`src/rtl/decoder_pkg.sv`:
```
// Shared decoder definitions: mode and polarity constants plus the
// one-hot decode helper used by the 2-to-4 decoder and scan_decoder.
package decoder_pkg;

    localparam logic MODE_DIRECT = 1'b0;
    localparam logic MODE_SCAN   = 1'b1;

    localparam bit POL_ACTIVE_HIGH = 1'b0;
    localparam bit POL_ACTIVE_LOW  = 1'b1;

    localparam int MAX_SEL_W = 5;

    // Callers truncate the 32-bit result to their own output width.
    function automatic logic [31:0] onehot(input logic [4:0] s);
        onehot = 32'd1 << s;
    endfunction

endpackage

```
`src/rtl/scan_decoder_if.sv`:
```
// Decoder bus: en/mode/sel towards the decoder, y/idx/tick back.
// master = driver of controls, slave = the decoder itself.
interface scan_decoder_if #(
    parameter int SEL_W = 2
);
    localparam int OUT_W = 1 << SEL_W;

    logic             en;
    logic             mode;
    logic [SEL_W-1:0] sel;
    logic [OUT_W-1:0] y;
    logic [SEL_W-1:0] idx;
    logic             tick;

    modport master (
        output en, mode, sel,
        input  y, idx, tick
    );

    modport slave (
        input  en, mode, sel,
        output y, idx, tick
    );

endinterface

```
`src/rtl/scan_prescaler.sv`:
```
// Prescale counter 0..PRESCALE-1 with clear and enable.
// Ports: clk, reset (sync, high), clear, enable, tick (comb, last count).
module scan_prescaler #(
    parameter int PRESCALE = 100000
) (
    input  logic clk,
    input  logic reset,
    input  logic clear,
    input  logic enable,
    output logic tick
);

    localparam int CNT_W = (PRESCALE > 1) ? $clog2(PRESCALE) : 1;
    localparam logic [CNT_W-1:0] CNT_MAX = CNT_W'(PRESCALE - 1);

    logic [CNT_W-1:0] cnt;

    // tick marks the edge on which the count wraps back to zero.
    assign tick = enable && (cnt == CNT_MAX);

    always_ff @(posedge clk) begin
        if (reset || clear) begin
            cnt <= '0;
        end else if (enable) begin
            if (cnt == CNT_MAX)
                cnt <= '0;
            else
                cnt <= cnt + 1'b1;
        end
    end

endmodule

```
`src/rtl/scan_decoder.sv`:
```
// N-to-2^N one-hot decoder with registered outputs and a scan mode.
// Ports: clk, reset (sync, high), bus (slave: en, mode, sel -> y, idx, tick).
module scan_decoder
    import decoder_pkg::*;
#(
    parameter int SEL_W      = 2,
    parameter int PRESCALE   = 100000,
    parameter bit ACTIVE_LOW = 1'b1
) (
    input  logic           clk,
    input  logic           reset,
    scan_decoder_if.slave  bus
);

    localparam int OUT_W = 1 << SEL_W;
    localparam bit INV   = (ACTIVE_LOW == POL_ACTIVE_LOW);
    localparam logic [OUT_W-1:0] INACTIVE = {OUT_W{INV}};

    logic             mode_q;
    logic [SEL_W-1:0] idx_q;
    logic [SEL_W-1:0] idx_n;
    logic [OUT_W-1:0] y_q;
    logic [OUT_W-1:0] y_n;
    logic [OUT_W-1:0] y_oh;
    logic             tick_q;
    logic             scan_run;
    logic             step;

    // Steady scan only once mode_q has caught up; the entry cycle
    // reloads idx from sel and restarts the prescaler instead.
    assign scan_run = (bus.mode == MODE_SCAN) && (mode_q == MODE_SCAN);

    scan_prescaler #(
        .PRESCALE (PRESCALE)
    ) u_prescaler (
        .clk    (clk),
        .reset  (reset),
        .clear  (!scan_run),
        .enable (scan_run && bus.en),
        .tick   (step)
    );

    always_comb begin
        idx_n = idx_q;
        if (!scan_run)
            idx_n = bus.sel;
        else if (step)
            idx_n = idx_q + 1'b1;
    end

    // y is built from the next idx so y and idx stay aligned.
    always_comb begin
        y_oh = OUT_W'(onehot(5'(idx_n)));
        y_n  = bus.en ? y_oh : '0;
        if (INV)
            y_n = ~y_n;
    end

    always_ff @(posedge clk) begin
        if (reset) begin
            mode_q <= MODE_DIRECT;
            idx_q  <= '0;
            y_q    <= INACTIVE;
            tick_q <= 1'b0;
        end else begin
            mode_q <= bus.mode;
            idx_q  <= idx_n;
            y_q    <= y_n;
            tick_q <= step;
        end
    end

    assign bus.y    = y_q;
    assign bus.idx  = idx_q;
    assign bus.tick = tick_q;

endmodule

```
`src/flat_wrapper.sv`:
```
// flat-port wrapper written by rule: the top's interface ports become plain ports
module scan_decoder_flat import decoder_pkg::*;
#(
    parameter int SEL_W      = 2,
    parameter int PRESCALE   = 100000,
    parameter bit ACTIVE_LOW = 1'b1
)
  (clk, reset, bus_en, bus_mode, bus_sel, bus_y, bus_idx, bus_tick);
  scan_decoder_if #(.SEL_W(SEL_W)) bus_i ();
  input  logic clk;
  input  logic reset;
  input wire logic [$bits(bus_i.en)-1:0] bus_en;
  input wire logic [$bits(bus_i.mode)-1:0] bus_mode;
  input wire logic [$bits(bus_i.sel)-1:0] bus_sel;
  output wire logic [$bits(bus_i.y)-1:0] bus_y;
  output wire logic [$bits(bus_i.idx)-1:0] bus_idx;
  output wire logic [$bits(bus_i.tick)-1:0] bus_tick;
  assign bus_i.en = bus_en;
  assign bus_i.mode = bus_mode;
  assign bus_i.sel = bus_sel;
  assign bus_y = bus_i.y;
  assign bus_idx = bus_i.idx;
  assign bus_tick = bus_i.tick;
  scan_decoder #(.SEL_W(SEL_W), .PRESCALE(PRESCALE), .ACTIVE_LOW(ACTIVE_LOW)) u_core (.clk(clk), .reset(reset), .bus(bus_i));
endmodule
```
`config.mk`:
```
export PLATFORM = asap7
export DESIGN_NAME = scan_decoder_flat
export DESIGN_NICKNAME = d
export VERILOG_FILES = /design/src/rtl/decoder_pkg.sv /design/src/rtl/scan_decoder_if.sv /design/src/rtl/scan_prescaler.sv /design/src/rtl/scan_decoder.sv /design/src/flat_wrapper.sv
export SDC_FILE = /design/constraint.sdc
export NUM_CORES = 1
export LEC_CHECK = 0
export BUFFER_PORTS_ARGS = -buffer_cell BUFx2_ASAP7_75t_R
export CORE_ASPECT_RATIO = 0.9
export CORE_MARGIN = 1
export CORE_UTILIZATION = 34
export CORNER = TC
export CTS_CLUSTER_DIAMETER = 40
export DETAILED_ROUTE_END_ITERATION = 6
export GPL_TIMING_DRIVEN = 0
export HOLD_SLACK_MARGIN = 3.0
export RECOVER_POWER = 100
export SLEW_MARGIN = 30
export SYNTH_ARGS = -nofsm -noshare
export SYNTH_HDL_FRONTEND = slang
export SYNTH_SLANG_ARGS = --single-unit
export TNS_END_PERCENT = 30
```
`constraint.sdc`:
```
# times in ps, capacitances in fF
create_clock -name clk -period 600 [get_ports clk]
set_input_delay 30 -clock clk [delete_from_list [all_inputs] [get_ports clk]]
set_output_delay 30 -clock clk [all_outputs]
set_load 10 [all_outputs]
```
==> results of run 1 <==
metal layers:
metal / vias to the layer above / routed length [um] / share of wire (%) / GRT usage [%]
M4: 12 / 20 / 7.1 / 1.949
M3: 51 / 132 / 47 / 8.498
M2: 621 / 120 / 42 / 9.627
M6: 0 / 0 / 0 / 0
M1: 487 / - / - / -
M5: 0 / 9 / 3.2 / 1.026
M7: - / 0 / 0 / 0
sequential cells by signal (all words and copies together) (netlist names):
name                    flops
u_core.u_prescaler.cnt     17
u_core.mode_q               1
u_core.bus.y                4
u_core.bus.idx              2
u_core.bus.tick             1
final cells by class:
type,instances,area share (%)
multi-input cells,86,44.57
inverters,16,3.666
well taps,48,7.038
clock buffers,4,1.466
plain buffers,2,0.7331
repair buffers,16,5.865
flip-flops and latches,25,36.66
stage by stage:
| stage | setup WS, ps | total power [mW] | instance area [sq um] | std cells |
|---|---|---|---|---|
| after CTS | 292.5 | 0.08007 | 20.03 | 197 |
| after floorplan | 311.1 | 0.05825 | 17.18 | 129 |
| after detailed placement | 297.6 | 0.06023 | 19.45 | 189 |
| after global placement | 298.0 | 0.06017 | 19.45 | 189 |
| final | 277.9 | 0.07962 | 19.89 | 197 |
| after global routing | 269.2 | 0.08110 | 19.89 | 197 |
repair_timing:
| item | in CTS | in global routing |
|---|---|---|
| hold buffers | 4 | 0 |
| hold endpoints to repair | 3 | 0 |
| endpoints found under the setup margin | 0 | 0 |
report_power, final:
group          internal (mW)  total, mW  switching (mW)  leakage (nW)
sequential            0.0495     0.0500        0.000485          5.48
clock                0.00683     0.0215          0.0147         0.273
combinational        0.00296    0.00816         0.00519          10.5
final timing paths:
kind	from	to	slack, ps	depth (start not counted)
max	u_core.u_prescaler.cnt[0]	u_core.bus.idx[1]	278	6
max reg2reg	u_core.u_prescaler.cnt[0]	u_core.bus.idx[1]	278	6
min reg2reg	u_core.u_prescaler.cnt[2]	u_core.u_prescaler.cnt[2]	67	2
min	bus_en	u_core.bus.y[1]	15	3
Yosys cell counts (all sizes together) (3+ instances only):
cell type / count / area (sq um)
NAND3: 3 / 0.4811
NOR2: 3 / 0.2624
OR2: 4 / 0.4374
OR5: 3 / 0.3645
AND4: 7 / 0.7144
DFFHQN: 25 / 7.290
XNOR2: 3 / 0.4957
AND2: 8 / 0.6998
OR4: 5 / 0.5249
INV: 16 / 0.7290
OR3: 13 / 1.137
NAND2: 10 / 0.8748
OAI21: 5 / 0.5832
AND3: 14 / 1.225
cell usage in the layout, fill, tap and decap left out, drive strengths merged:
cell type,instances
OR3,13
AOI22,1
NAND2,10
BUF,22
AND3,14
OA21,1
DFFHQN,25
OR4,5
XNOR2,3
AND2,8
OR5,3
INV,16
OR2,4
AOI221,1
NAND3,3
NOR2,3
AND4,7
OAI21,5
AO22,1
XOR2,2
OA211,2
worst max-delay path: stages, from the launching register on:
cell	delay (ps)
DFFHQNx1	73
OR4x1	61
OR2x4	47
OR5x1	47
OA211x2	36
BUFx2	28
NOR2x1	15
cell families (layout without fill, tap and decap cells):
family | count (synthesis) | in the layout | share of synthesized area [%]
simple gates | 70 | 70 | 39.13
flops | 25 | 25 | 42.44
buf+inv | 18 | 38 | 5.518
compound gates | 11 | 11 | 8.149
xor+xnor | 5 | 5 | 4.754
==> impl_metrics.tcl, run 1 <==
set metrics [dict create \
    syn-num-nets 135 \
    grt_first_pass_wirelength_um 467 \
    cp_max_fo 7 \
    hp-class "input port to flip-flop" \
    max_freq_mhz 3104 \
    timing.hold.ws_ps 15.17 \
    cap_violations 0 \
    power_leakage_nw 16.24 \
    tns_ps 0 \
    synthCells 129 \
    avgRoutedWirePerCell_um 1.437 \
    pin_count 13 \
    cellPowerDensity_nw_per_um2 4003 \
    core_area_sq_um 48.29 \
    synth_cell_types 27 \
    die_w_um 9.491 \
    endpoint_kind "flip-flop" \
    clockBufferDepth 2 \
    track_usage_pct 4.341 \
    viasPerCell 5.944 \
    grt_max_degree 14 \
    drive_gt1_share_pct 28.86 \
    period_share_pct 53.69 \
    skew_ps 4.374 \
    ctsHtreeMaxLevel 1 \
    drt_pass1_iterations 3 \
    num_rows 24 \
    cts_tree "built" \
    postCtsSetupRepairBufs 0 \
    timing.final.max_slew_violations 0 \
    first_iter_violations 26 \
    final.min_clock_period_ps 322.1 \
    grt_pass1_vias 1099 \
    vdd_drop_max_mv 0.8039 \
    start_util_pct 35.57 \
    numCtsBuffers 3 \
    register_area_sq_um 7.290 \
    startpoint_type "flip-flop" \
    yosysWarningCount 1 \
    hold_violations 0 \
    clock_sinks 25 \
    ant_nets 0 \
    multi_input_area_sq_um 8.865 \
    areaGrowthSynthToFinish_pct 15.79 \
    antenna_cells 0 \
    die_h_um 8.742 \
    critical_path_required_ps 637 \
    hpwl_um 211.4 \
    status "completed" \
    clkTransAtPathRegs_ps 41 \
    relSlewSlack_pct 77.52 \
    gp_congestion 0.4845 \
    async_flop_share_pct 0 \
    syn_area_sq_um 17.18 \
    cts_root_buffer "BUFx2" \
    setup_viol 0 \
    grt_overflow 0 \
    nFillCells 229 \
    ys_dominant_reg_cell "DFFHQNx1" \
    nets 156 \
    arrival_ps 359 \
    insertion_delay_ps 50 \
    wirelength_um 283 \
    dieArea_sq_um 82.97 \
    final_util_pct 41.18 \
    grt_setup_unrepaired "false" \
    ys_ff_latch 25 \
    cts_resized 0 \
    drcViolationCount 0 \
    num_vias 1171 \
    worstMarginPinSlew_ps 71.92 \
    io_buffers 12 \
    postSynthAreaPerCell_sq_um 0.1331 \
    seq_area_frac_synth_pct 42.44 \
    criticalPathCategory "flip-flop to flip-flop" \
]
(Power assumes the default switching activity.)
==> run 2: changes to the inputs <==
Clock period 600 ps to 330 ps, I/O delays scaled along.
==> impl_metrics.tcl, run 2 (synthesis results as in run 1) <==
set metrics [dict create \
    max_freq_mhz 3147 \
    grt_setup_unrepaired "false" \
    skew_ps 4.539 \
    grt_max_degree 14 \
    setup_viol 0 \
    critical_path_required_ps 373 \
    stdcell_count 200 \
    areaGrowthSynthToFinish_pct 17.91 \
    arrival_ps 361 \
    num_vias 1180 \
    r2r_end "u_core.bus.y[0]" \
    viasPerCell 5.900 \
    grt_first_pass_wirelength_um 471 \
    insertion_delay_ps 50 \
    ant_nets 0 \
    avgRoutedWirePerCell_um 1.395 \
    cts_resized 0 \
    clkTransAtPathRegs_ps 41 \
    hold_violations 0 \
    ff2ff_path_depth 7 \
    die_h_um 8.742 \
    gp_congestion 0.4845 \
    final.min_clock_period_ps 317.7 \
    cap_violations 0 \
    timing.final.max_slew_violations 0 \
    drive_gt1_share_pct 30.92 \
    first_iter_violations 32 \
    period_share_pct 96.28 \
    antenna_cells 0 \
    vdd_drop_max_mv 1.443 \
    wl_m4_um 22 \
    cp_max_fo 7 \
    grt_pass1_vias 1134 \
    startpoint_type "flip-flop" \
    hold_path_startpoint "bus_mode" \
    clock_sinks 25 \
    core_area_sq_um 48.29 \
    num_rows 24 \
    hpwl_um 211.4 \
    io_buffers 12 \
    clockBufferDepth 2 \
    pin_count 13 \
    track_usage_pct 4.358 \
    drt_pass1_iterations 3 \
    dieArea_sq_um 82.97 \
    grt_overflow 0 \
    holdPathStages 3 \
    ctsHoldBuffers 7 \
    cts_root_buffer "BUFx2" \
    cellPowerDensity_nw_per_um2 7181 \
    drcViolationCount 0 \
    criticalPathCategory "flip-flop to flip-flop" \
    tns_ps 0 \
    wl_m2_um 117 \
    cts_tree "built" \
    timing.rr.start "u_core.u_prescaler.cnt[0]" \
    postCtsSetupRepairBufs 0 \
    worstMarginPinSlew_ps 72.32 \
    power_leakage_nw 16.83 \
    endpoint_kind "flip-flop" \
    numCtsBuffers 3 \
    rrSetupSlack_ps 12 \
    die_w_um 9.491 \
    pre_cts_slack_ps 29.12 \
    hp-class "input port to flip-flop" \
    setup_slack_ps 12.28 \
    wirelength_um 279 \
    final_common_cell "DFFHQNx1" \
    dp.cells 189 \
    m3_length_um 131 \
    status "completed" \
    start_util_pct 35.57 \
    timing.hold.ws_ps 5.316 \
    relSlewSlack_pct 77.40 \
    top_register "u_core.u_prescaler.cnt" \
    largest_reg_flops 17 \
    nets 159 \
    mostFrequentLayoutCells "25 x DFFHQNx1, 24 x BUFx2, 15 x INVx1" \
    holdPathEnd "u_core.mode_q" \
    ctsHtreeMaxLevel 1 \
]
==> run 2: changes by cell type in the layout (fill, tap and decap cells not counted), sizes merged <==
cell  delta
BUF      +3
==> run 2: how the worst max path moves through the flow <==
stage,start,end,slack [ps]
2_1_floorplan,u_core.u_prescaler.cnt[0],u_core.u_prescaler.cnt[16],41
3_3_place_gp,u_core.u_prescaler.cnt[0],u_core.u_prescaler.cnt[16],28
3_5_place_dp,u_core.u_prescaler.cnt[0],u_core.u_prescaler.cnt[16],29
4_1_cts,u_core.u_prescaler.cnt[0],u_core.bus.y[0],14
5_1_grt,u_core.u_prescaler.cnt[0],u_core.bus.y[0],5
6_report,u_core.u_prescaler.cnt[0],u_core.bus.y[0],12
==> run 2: final cells by class <==
| cell class | count | area, sq um |
|---|---|---|
| plain buffers | 2 | 0.2187 |
| clock buffers | 4 | 0.2916 |
| fillers | 225 | 28.04 |
| inverters | 16 | 0.7290 |
| multi-input cells | 86 | 8.938 |
| flip-flops and latches | 25 | 7.290 |
| well taps | 48 | 1.400 |
| repair buffers | 19 | 1.385 |
==> run 2: power by group <==
part	internal, mW	switching, mW
Clock	0.0124	0.0262
Sequential	0.0900	0.000879
Combinational	0.00627	0.00968
==> run 2: metal layers <==
layer  vias to the layer above  share of wire, %  track usage [%]
M5                           0               3.2            1.026
M2                         614                42            9.717
M6                           0                 0                0
M1                         493                 -                -
M4                          12               7.9            1.949
M7                           -                 0                0
M3                          61                47            8.498
==> run 2: worst max-delay path, stage by stage, from the launching register on <==
cell	delay [ps]
DFFHQNx1	73
OR4x2	61
OR2x6	37
OR5x1	46
OA211x2	38
BUFx6f	21
NAND3x1	12
BUFx2	20
==> run 2: through the flow <==
| step | utilization (%) | power [mW] | cell area [sq um] |
|---|---|---|---|
| 2_1_floorplan | - | 0.1059 | 17.18 |
| 3_3_place_gp | 40.28 | 0.1094 | 19.45 |
| 3_5_place_dp | 40.28 | 0.1095 | 19.45 |
| 4_1_cts | 41.94 | 0.1462 | 20.25 |
| 5_1_grt | 41.94 | 0.1487 | 20.25 |
| 6_report | 41.94 | 0.1454 | 20.25 |
==> run 3: changes to the inputs <==
Clock period 330 ps to 350 ps, I/O delays scaled along.
==> impl_metrics.tcl, run 3 (synthesis results as in run 1) <==
set metrics [dict create \
    setup_viol 0 \
    pin_count 13 \
    stdcell_count 198 \
    arrival_ps 358 \
    ctsHtreeMaxLevel 1 \
    viasPerCell 6.025 \
    clockBufferDepth 2 \
    vdd_drop_max_mv 1.378 \
    core_area_sq_um 48.29 \
    r2r_end "u_core.bus.idx[1]" \
    dieArea_sq_um 82.97 \
    clock_sinks 25 \
    ff2ff_path_depth 6 \
    cp_max_fo 7 \
    power_leakage_nw 16.31 \
    rrSetupSlack_ps 29 \
    antenna_cells 0 \
    cap_violations 0 \
    hpwl_um 211.4 \
    relSlewSlack_pct 77.36 \
    avgRoutedWirePerCell_um 1.444 \
    track_usage_pct 4.350 \
    timing.rr.start "u_core.u_prescaler.cnt[0]" \
    ant_nets 0 \
    drt_pass1_iterations 2 \
    die_w_um 9.491 \
    startpoint_type "flip-flop" \
    worstMarginPinSlew_ps 72.44 \
    ctsHoldBuffers 5 \
    max_freq_mhz 3117 \
    numCtsBuffers 3 \
    cts_resized 0 \
    skew_ps 4.562 \
    top_register "u_core.u_prescaler.cnt" \
    wirelength_um 286 \
    drive_gt1_share_pct 29.33 \
    final.min_clock_period_ps 320.8 \
    first_iter_violations 20 \
    postCtsSetupRepairBufs 0 \
    largest_reg_flops 17 \
    grt_first_pass_wirelength_um 468 \
    final_common_cell "DFFHQNx1" \
    clkTransAtPathRegs_ps 42 \
    nets 157 \
    grt_setup_unrepaired "false" \
    wl_m4_um 21 \
    drcViolationCount 0 \
    period_share_pct 91.65 \
    gp_congestion 0.4845 \
    tns_ps 0 \
    status "completed" \
    num_rows 24 \
    die_h_um 8.742 \
    insertion_delay_ps 50 \
    hp-class "input port to flip-flop" \
    endpoint_kind "flip-flop" \
    cp-startpoint "u_core.u_prescaler.cnt[0]" \
    io_buffers 12 \
    timing.final.max_slew_violations 0 \
    cts_root_buffer "BUFx2" \
    cp-endpoint "u_core.bus.idx[1]" \
    mostFrequentLayoutCells "25 x DFFHQNx1, 23 x BUFx2, 15 x INVx1" \
    holdPathStages 3 \
    grt_max_degree 14 \
    num_vias 1193 \
    grt_pass1_vias 1107 \
    grt_overflow 0 \
    cellPowerDensity_nw_per_um2 6840 \
    m3_length_um 132 \
    criticalPathCategory "flip-flop to flip-flop" \
    cts_tree "built" \
    start_util_pct 35.57 \
    wl_m2_um 122 \
    critical_path_required_ps 387 \
    areaGrowthSynthToFinish_pct 16.22 \
    dp.cells 189 \
    hold_violations 0 \
]
[run 3: layout make-up]
| type | count | area (sq um) |
|---|---|---|
| Inverter | 16 | 0.7290 |
| Tap cell | 48 | 1.400 |
| Multi-Input combinational cell | 86 | 8.865 |
| Sequential cell | 25 | 7.290 |
| Buffer | 2 | 0.1458 |
| Clock buffer | 4 | 0.2916 |
| Timing Repair Buffer | 17 | 1.239 |
| Fill cell | 228 | 28.33 |
[run 3: worst min-delay path by stage]
stage / from / end / slack [ps]
6_report: bus_mode / u_core.mode_q / 5
5_1_grt: bus_mode / u_core.mode_q / 4
4_1_cts: reset / u_core.bus.idx[1] / 4
3_5_place_dp: reset / u_core.bus.idx[1] / 35
3_3_place_gp: reset / u_core.bus.idx[1] / 35
2_1_floorplan: reset / u_core.bus.idx[1] / 15
[run 3: worst max-delay path, stage by stage (launching register included)]
cell and delay [ps]:
DFFHQNx1 73, OR4x1 61, OR2x4 47, OR5x1 47, OA211x2 36, BUFx2 28
NOR2x1 15
[run 3: report_power, final]
group	switching, mW	total, mW	internal (mW)
Clock	0.0250	0.0367	0.0117
Combinational	0.00895	0.0142	0.00521
Sequential	0.000845	0.0857	0.0848
Total	0.0348	0.137	0.102
[run 3: routing by layer]
metal	track usage (%)	part of all wire (%)	vias up
M4	1.949	7.3	12
M2	9.672	43	634
M5	1.026	3.1	0
M6	0	0	0
M7	0	0	-
M3	8.498	46	58
M1	-	-	489
[run 3: through the flow]
stage	power [mW]	hold slack, ps	cell area (sq um)	util [%]	worst slack, ps
2_1_floorplan	0.09984	14.69	17.18	-	61.13
3_3_place_gp	0.1031	34.53	19.45	40.28	48.45
3_5_place_dp	0.1032	34.53	19.45	40.28	49.12
4_1_cts	0.1374	3.707	20.11	41.64	42.45
5_1_grt	0.1392	4.226	19.96	41.33	19.24
6_report	0.1365	5.123	19.96	41.33	29.22
